===== src/rtl/bp_pkg.sv =====
// Shared types and constants for the fetch-side branch predictor.
package bp_pkg;

   // 2-bit saturating counter states; bit 1 set means "predict taken".
   localparam logic [1:0] CTR_SNT   = 2'b00;
   localparam logic [1:0] CTR_WNT   = 2'b01;
   localparam logic [1:0] CTR_WT    = 2'b10;
   localparam logic [1:0] CTR_ST    = 2'b11;
   localparam logic [1:0] CTR_ALLOC = CTR_WT;

   // One BTB entry. The tag field holds pc >> IDX_W zero-extended to 32 bits so
   // the same struct serves any table size; the upper IDX_W bits stay zero.
   typedef struct packed {
      logic        valid;
      logic [31:0] tag;
      logic [31:0] target;
      logic [1:0]  ctr;
   } btb_entry_t;

endpackage


===== src/rtl/bp_sat_ctr.sv =====
// Next-state logic for a 2-bit saturating taken/not-taken counter.
module bp_sat_ctr
   import bp_pkg::*;
(
   input  logic [1:0] ctr_in,
   input  logic       taken,
   output logic [1:0] ctr_out
);

   // Step toward ST on taken and toward SNT on not-taken, holding at both ends.
   always_comb begin
      ctr_out = ctr_in;
      if (taken) begin
         if (ctr_in != CTR_ST) ctr_out = ctr_in + 2'd1;
      end else begin
         if (ctr_in != CTR_SNT) ctr_out = ctr_in - 2'd1;
      end
   end

endmodule


===== src/rtl/branch_predictor.sv =====
// Direct-mapped BTB with 2-bit counters: predicts in IF, trains from EX.
module branch_predictor
   import bp_pkg::*;
#(
   parameter int ENTRIES = 16,
   parameter int IDX_W   = 4
) (
   input  logic        clk,
   input  logic        rst,
   input  logic        halt,
   input  logic [31:0] pc_if,
   output logic        pred_taken,
   output logic [31:0] pred_pc,
   input  logic        ex_branch,
   input  logic [31:0] pc_ex,
   input  logic        ex_taken,
   input  logic [31:0] ex_next_pc,
   input  logic [31:0] pred_pc_ex,
   output logic        mispredict,
   output logic [31:0] redirect_pc,
   output logic [31:0] branch_cnt,
   output logic [31:0] mispredict_cnt
);

   btb_entry_t btb_q [ENTRIES];
   btb_entry_t btb_d [ENTRIES];
   logic       wr_en [ENTRIES];

   logic [31:0] branch_cnt_q, branch_cnt_d;
   logic [31:0] mispredict_cnt_q, mispredict_cnt_d;

   logic [IDX_W-1:0] if_idx, ex_idx;
   logic [31:0]      if_tag, ex_tag;
   btb_entry_t       if_entry, ex_entry;
   logic             if_hit, ex_hit, train;
   logic [1:0]       ctr_next;

   assign if_idx   = pc_if[IDX_W-1:0];
   assign ex_idx   = pc_ex[IDX_W-1:0];
   assign if_tag   = pc_if >> IDX_W;
   assign ex_tag   = pc_ex >> IDX_W;
   assign if_entry = btb_q[if_idx];
   assign ex_entry = btb_q[ex_idx];
   assign if_hit   = if_entry.valid && (if_entry.tag == if_tag);
   assign ex_hit   = ex_entry.valid && (ex_entry.tag == ex_tag);
   assign train    = ex_branch && !halt && !rst;

   // Single write port: the counter update for whichever entry EX is training.
   bp_sat_ctr u_sat_ctr (
      .ctr_in  (ex_entry.ctr),
      .taken   (ex_taken),
      .ctr_out (ctr_next)
   );

   // IF-side lookup and EX-side mispredict detection, both purely combinational.
   always_comb begin
      pred_taken  = if_hit && if_entry.ctr[1];
      pred_pc     = pred_taken ? if_entry.target : pc_if + 32'd1;
      mispredict  = ex_branch && !halt && !rst && (ex_next_pc != pred_pc_ex);
      redirect_pc = ex_next_pc;
   end

   // Decode the trained index into one write enable per entry.
   always_comb begin
      for (int i = 0; i < ENTRIES; i++) begin
         wr_en[i] = train && (ex_idx == IDX_W'(i));
      end
   end

   // Next table contents: update on a hit, allocate on a taken miss, else hold.
   always_comb begin
      for (int i = 0; i < ENTRIES; i++) begin
         btb_d[i] = btb_q[i];
         if (wr_en[i]) begin
            if (ex_hit) begin
               btb_d[i].ctr = ctr_next;
               if (ex_taken) btb_d[i].target = ex_next_pc;
            end else if (ex_taken) begin
               btb_d[i].valid  = 1'b1;
               btb_d[i].tag    = ex_tag;
               btb_d[i].target = ex_next_pc;
               btb_d[i].ctr    = CTR_ALLOC;
            end
         end
      end
   end

   // Statistics counters, wrapping naturally at 2^32.
   always_comb begin
      branch_cnt_d     = branch_cnt_q + (train ? 32'd1 : 32'd0);
      mispredict_cnt_d = mispredict_cnt_q + (mispredict ? 32'd1 : 32'd0);
   end

   // State registers; reset wins over any training in the same cycle.
   always_ff @(posedge clk) begin
      if (rst) begin
         for (int i = 0; i < ENTRIES; i++) begin
            btb_q[i].valid  <= 1'b0;
            btb_q[i].tag    <= '0;
            btb_q[i].target <= '0;
            btb_q[i].ctr    <= CTR_WNT;
         end
         branch_cnt_q     <= '0;
         mispredict_cnt_q <= '0;
      end else begin
         for (int i = 0; i < ENTRIES; i++) begin
            btb_q[i] <= btb_d[i];
         end
         branch_cnt_q     <= branch_cnt_d;
         mispredict_cnt_q <= mispredict_cnt_d;
      end
   end

   assign branch_cnt     = branch_cnt_q;
   assign mispredict_cnt = mispredict_cnt_q;

endmodule


===== config.mk =====
export PLATFORM = asap7
export DESIGN_NAME = branch_predictor
export DESIGN_NICKNAME = d
export VERILOG_FILES = /design/src/rtl/bp_pkg.sv /design/src/rtl/bp_sat_ctr.sv /design/src/rtl/branch_predictor.sv
export SDC_FILE = /design/constraint.sdc
export NUM_CORES = 2
export LEC_CHECK = 0
export BUFFER_PORTS_ARGS = -buffer_cell BUFx2_ASAP7_75t_R
export CAP_MARGIN = 5
export CORE_AREA = 2 2 41.8 42
export CORNER = WC
export CTS_CLUSTER_DIAMETER = 50
export CTS_CLUSTER_SIZE = 14
export DETAILED_ROUTE_END_ITERATION = 12
export DIE_AREA = 0 0 43.8 44
export PLACE_DENSITY_LB_ADDON = 0.2
export SYNTH_ARGS = -nofsm -noshare
export SYNTH_HDL_FRONTEND = slang
export SYNTH_SLANG_ARGS = --single-unit

===== constraint.sdc =====
# times in ps, capacitances in fF
create_clock -name clk -period 768 [get_ports clk]
set_clock_uncertainty 20 [all_clocks]
set_input_delay 38.4 -clock clk [delete_from_list [all_inputs] [get_ports clk]]
set_output_delay 38.4 -clock clk [all_outputs]
set_load 0.5 [all_outputs]

---- After elaboration in Yosys (flattened, before gate mapping) ----
Memory sizes are Yosys's and may differ from the RTL's.
Cells that the tools add are included.
storage, ports and cells
  flip-flop bits (word level) ............. 64
  bits in writable memories ............... 1072
  bits of input ports ..................... 133
  output and inout port bits .............. 130
  memories ................................ 1
operators by class
  add/sub/neg operators ................... 5
  equality and inequality tests ........... 147
  muxes and demuxes ....................... 137
  bitwise gates (word level) .............. 48
  reduce and logical (&&, ||, !) cells .... 74
memory list
  name   words  width  rd ports  clocked after Yosys merged registers in  wr ports  RTL line                RTL
  btb_q  16     67     2         0                                        16        branch_predictor.sv:25  btb_entry_t btb_q [ENTRIES];
operators by type and width
  operator               count
  $mux 67                32
  $mux 32                33
  $mux 33                32
  $mux 34                16
  $ne 3x3->1 const B     64
  $reduce_and 4->1       32
  $add 32x1->32          2
  $eq 32x28->1           2
  $ne 1x1->1 const B     48
  $or 1x1->1             48
  $reduce_and 3->1       16
  $mux 2                 19
  $ne 2x2->1 const B     17
  $add 32x1->32 const B  1
  $eq 4x4->1 const B     8
  $ne 32x32->1           1
  $logic_and 1x1->1      22
  $eq 4x3->1 const B     4
  $eq 4x2->1 const B     2
  $mux 1                 5
  $eq 4x1->1 const B     1
  $logic_not 4->1        1
  $add 2x1->2 const B    1
  $logic_not 1->1        2
  other kinds (2)        2

---- Longest topological paths before layout ----
  depth in word-level cells ............... 7
  depth in mapped cells ................... 20
  mapped depth without buffers ............ 11

---- Cells and area by module ----
From an unflattened synthesis, not the netlist that was laid out.
second synthesis, totals
  cells, all modules ...................... 7564
  area, all modules ....................... 894.366 um^2
modules (own cells, without submodules)
  module            times used  cells an instance  area an instance (um^2)  sequential area each (um^2)
  branch_predictor  1           7561               894.060                  312.595
  bp_sat_ctr        1           3                  0.306                    0.000

---- Least setup slack after synthesis ----
No wires, ideal clock.
  path type ............................... flip-flop to flip-flop
  start ................................... reg branch_cnt_q[1] (netlist: branch_cnt[1])
  end ..................................... reg branch_cnt_q[31] (netlist: branch_cnt[31])
  arrival ................................. 827.9 ps
  required time ........................... 719.9 ps
  path slack .............................. -108.0 ps
  stages on the path, launching flop included .. 12
  path buffers ............................ 0
  clock period less this slack ............ 876.0 ps
  cell sequence ........................... DFFHQNx1 > OR3x1 > OR5x1 > OR5x1 > OR5x1 > OR5x1 > OR3x1 > OR3x1 > OR3x1 > OR3x1 > XNOR2x1 > AND2x2
on the way
  cells in the longest elaborated chain, start to end .. 1
ends and longest elaborated chain
  what                      RTL line                 RTL
  start: declaration        branch_predictor.sv:29   logic [31:0] branch_cnt_q, branch_cnt_d;
  start signal: assignment  branch_predictor.sv:109  branch_cnt_q <= branch_cnt_d;
  $add 32x1->32             branch_predictor.sv:90   branch_cnt_d = branch_cnt_q + (train ? 32'd1 : 32'd0);
No other way between the ends.
A chain may end at the register's enable or synchronous reset.

==> impl_metrics.env <==
export IMPL_avgSynthCellArea_um2=0.119
export IMPL_maxSlewHeadroom=0.0307
export IMPL_grt_max_degree=94
export IMPL_maxCapViolations=0
export IMPL_end_kind="primary output"
export IMPL_p_int_mw=2.18
export IMPL_arrival_ps=927
export IMPL_syn2layout_area_growth_pct=13.8
export IMPL_fmax_ghz=1.01
export IMPL_globalRouteOverflowTotal=0
export IMPL_synth_area_um2=898
export IMPL_sequentialPowerShare=0.450
export IMPL_cellPowerDensity_nw_per_um2=2940
export IMPL_slew_viol_final=0
export IMPL_p_leak_nw=13500
export IMPL_portBuffers=262
export IMPL_dieArea_um2=1930
export IMPL_clkPwrFrac=0.362
export IMPL_cts_tree="built"
export IMPL_cts_buffers=86
export IMPL_synth_top_area_cell="DFFHQNx1"
export IMPL_period_needed_ps=986
export IMPL_dpl_cell_count=8381
export IMPL_p_sw_frac=0.271
export IMPL_fillers=8371
export IMPL_synth_top_area_share=0.348
export IMPL_insertion_delay_ps=167
export IMPL_violations="setup timing"
export IMPL_drt_iter0_drc=1918
export IMPL_root_buffer="BUFx8"
export IMPL_routabilityCongestion=0.665
export IMPL_via_per_inst=8.66
export IMPL_via_count=75600
export IMPL_synth_top_cells_by_count="DFFHQNx1 (1072), BUFx2 (853), INVx1 (820)"
export IMPL_syn_nets=7682
export IMPL_top_layer="M7"
export IMPL_cts_buffer_depth=3
export IMPL_rsz0062_at_grt="true"
export IMPL_diodes=0
export IMPL_fin_area_um2=1020
export IMPL_ys_seq_elements=1072
export IMPL_async_flop_share=0
export IMPL_critPathMaxFanout=5
export IMPL_placed_cell_area_um2=964
export IMPL_stdcell_count=8729
export IMPL_m4_length_um=4480
export IMPL_startpoint_type="flop"
export IMPL_detail_route_antenna_nets=0
export IMPL_power_mw=3.01
export IMPL_finalHoldViolations=0
export IMPL_path_clk_slew_ps=20
export IMPL_hold_class="in -> reg"
export IMPL_setup_violations=980
export IMPL_ios=263
export IMPL_yosysWarnings=1
export IMPL_setup_tns_ps=-78263
export IMPL_htreeDepth=3
export IMPL_synth_ff_type="DFFHQNx1"
export IMPL_cts_sinks=1072
export IMPL_start_util=0.569
export IMPL_drt_pass1_iter_count=5
export IMPL_num_rows=147
export IMPL_switchingPower_uw=816
export IMPL_grt_pass1_wl_um=40000
export IMPL_post_drt_wl_per_cell_um=3.27
export IMPL_required_ps=710
export IMPL_synth_most_common_cell="DFFHQNx1"
export IMPL_layout_setup_ws_ps=-218
export IMPL_tightest_slew_ps=310
export IMPL_grt_pass1_vias=64400
export IMPL_outcome="finished with violations"
export IMPL_comb_power_share=0.187
export IMPL_synth_distinct_cells=43
export IMPL_post_dp_hpwl_um=19700
export IMPL_wirelength_um=28500
export IMPL_synth_area_leaders="DFFHQNx1 (35%), OA211x2 (8.6%), NAND2x1 (7.7%)"
export IMPL_ir_drop_mv=1.86
export IMPL_post_route_period_util=1.28
export IMPL_wirelength_m2_um=8610
export IMPL_die_h_um=44
export IMPL_reg2reg_slack_ps=-109
export IMPL_seq_area_frac_synth=0.348
export IMPL_final_layout_size_suffix_gt1_frac=0.370
export IMPL_coreArea_um2=1580
export IMPL_chipWidth_um=43.8
export IMPL_crit_type="reg -> out"
export IMPL_drc=0
export IMPL_syn_inst=7549
export IMPL_wl_m3_um=14100
export IMPL_finalNetCount=8488
export IMPL_globalRouteTotalUtil=0.169
## path summary, 6_finish.rpt
| kind | from | to | cells after the start |
|---|---|---|---|
| worst max-delay path | btb_q[1][44] | pred_pc[22] | 15 |
| worst min-delay path | ex_next_pc[29] | btb_q[11][31] | 5 |
| worst max register to register | btb_q[14][60] | btb_q[5][35] | 15 |
| worst min register to register | btb_q[12][40] | btb_q[12][40] | 1 |
## registers in the layout, summed over array words and instances (netlist names)
signal,count
branch_cnt,32
btb_q,1008
mispredict_cnt,32
## cells by family after synthesis
family / share of synthesized area
AND/OR/NAND/NOR: 0.237
AO/OA/AOI/OAI: 0.278
buffers and inverters: 0.115
flip-flops: 0.348
XOR/XNOR: 0.0213
adder cells (fa/ha/maj): 0.000292
## power by group through the flow
stage	Sequential, mW	Combinational, mW	Clock [mW]
floorplan	1.39	0.383	0
global placement	1.39	0.520	0
detailed placement	1.39	0.523	0
CTS	1.36	0.547	1.08
global route	1.35	0.577	1.13
finish	1.35	0.563	1.09
## critical path, stage by stage (launching register included)
cell      delay [ps]
DFFHQNx1          81
BUFx3             32
NAND2x1           12
OA211x2           57
OR3x1             47
OA211x2           58
OR2x6             48
XOR2x2            43
OR4x1             52
OR4x1             53
OR4x2             91
BUFx6f            51
BUFx6f            34
OR3x1             41
OA21x2            28
BUFx3             27
## timing repair
| item | in CTS | in global routing |
|---|---|---|
| pin swaps | 23 | 22 |
| setup endpoints to repair | 956 | 972 |
| hold buffers | 199 | 0 |
| resized for setup | 133 | 76 |
| cloned | 12 | 10 |
| hold endpoints to repair | 957 | 0 |
| setup buffers | 20 | 18 |
## cell type report
class / instances / area, um2 / area share
Multi-Input combinational cell: 4752 / 489 / 0.478
Inverter: 821 / 36.3 / 0.0355
Sequential cell: 1072 / 313 / 0.306
Timing Repair Buffer: 1622 / 145 / 0.141
Tap cell: 368 / 10.7 / 0.0105
Clock inverter: 8 / 2.93 / 0.00287
Clock buffer: 86 / 26.3 / 0.0257
## per-stage QoR
step	setup WS, ps	hold slack, ps	utilization
final	-218	11.2	0.648
after global routing	-240	0.517	0.648
after CTS	-232	0.00862	0.645
after detailed placement	-143	56.8	0.611
after global placement	-139	57.1	0.611
after floorplan	-91.0	53.5	-
## per-layer routing
metal,up-vias,global-route usage
M3,6663,0.356
M1,27200,-
M7,-,0.00328
M2,40900,0.363
M6,15,0.00309
M4,787,0.0518
M5,33,0.0433
## cell usage in the layout, fill, tap and decap left out, types with 179 or more instances in the layout
cell,Yosys,layout
BUFx2,853,1190
DFFHQNx1,1072,1072
INVx1,820,811
NAND2x1,793,779
OA211x2,665,665
AO21x1,647,637
OR3x1,480,480
NOR2x1,429,425
OA21x2,272,272
AO32x1,214,214
AND3x1,204,204
OAI21x1,189,189
BUFx6f,6,179
Power figures use the tool's default switching activity.
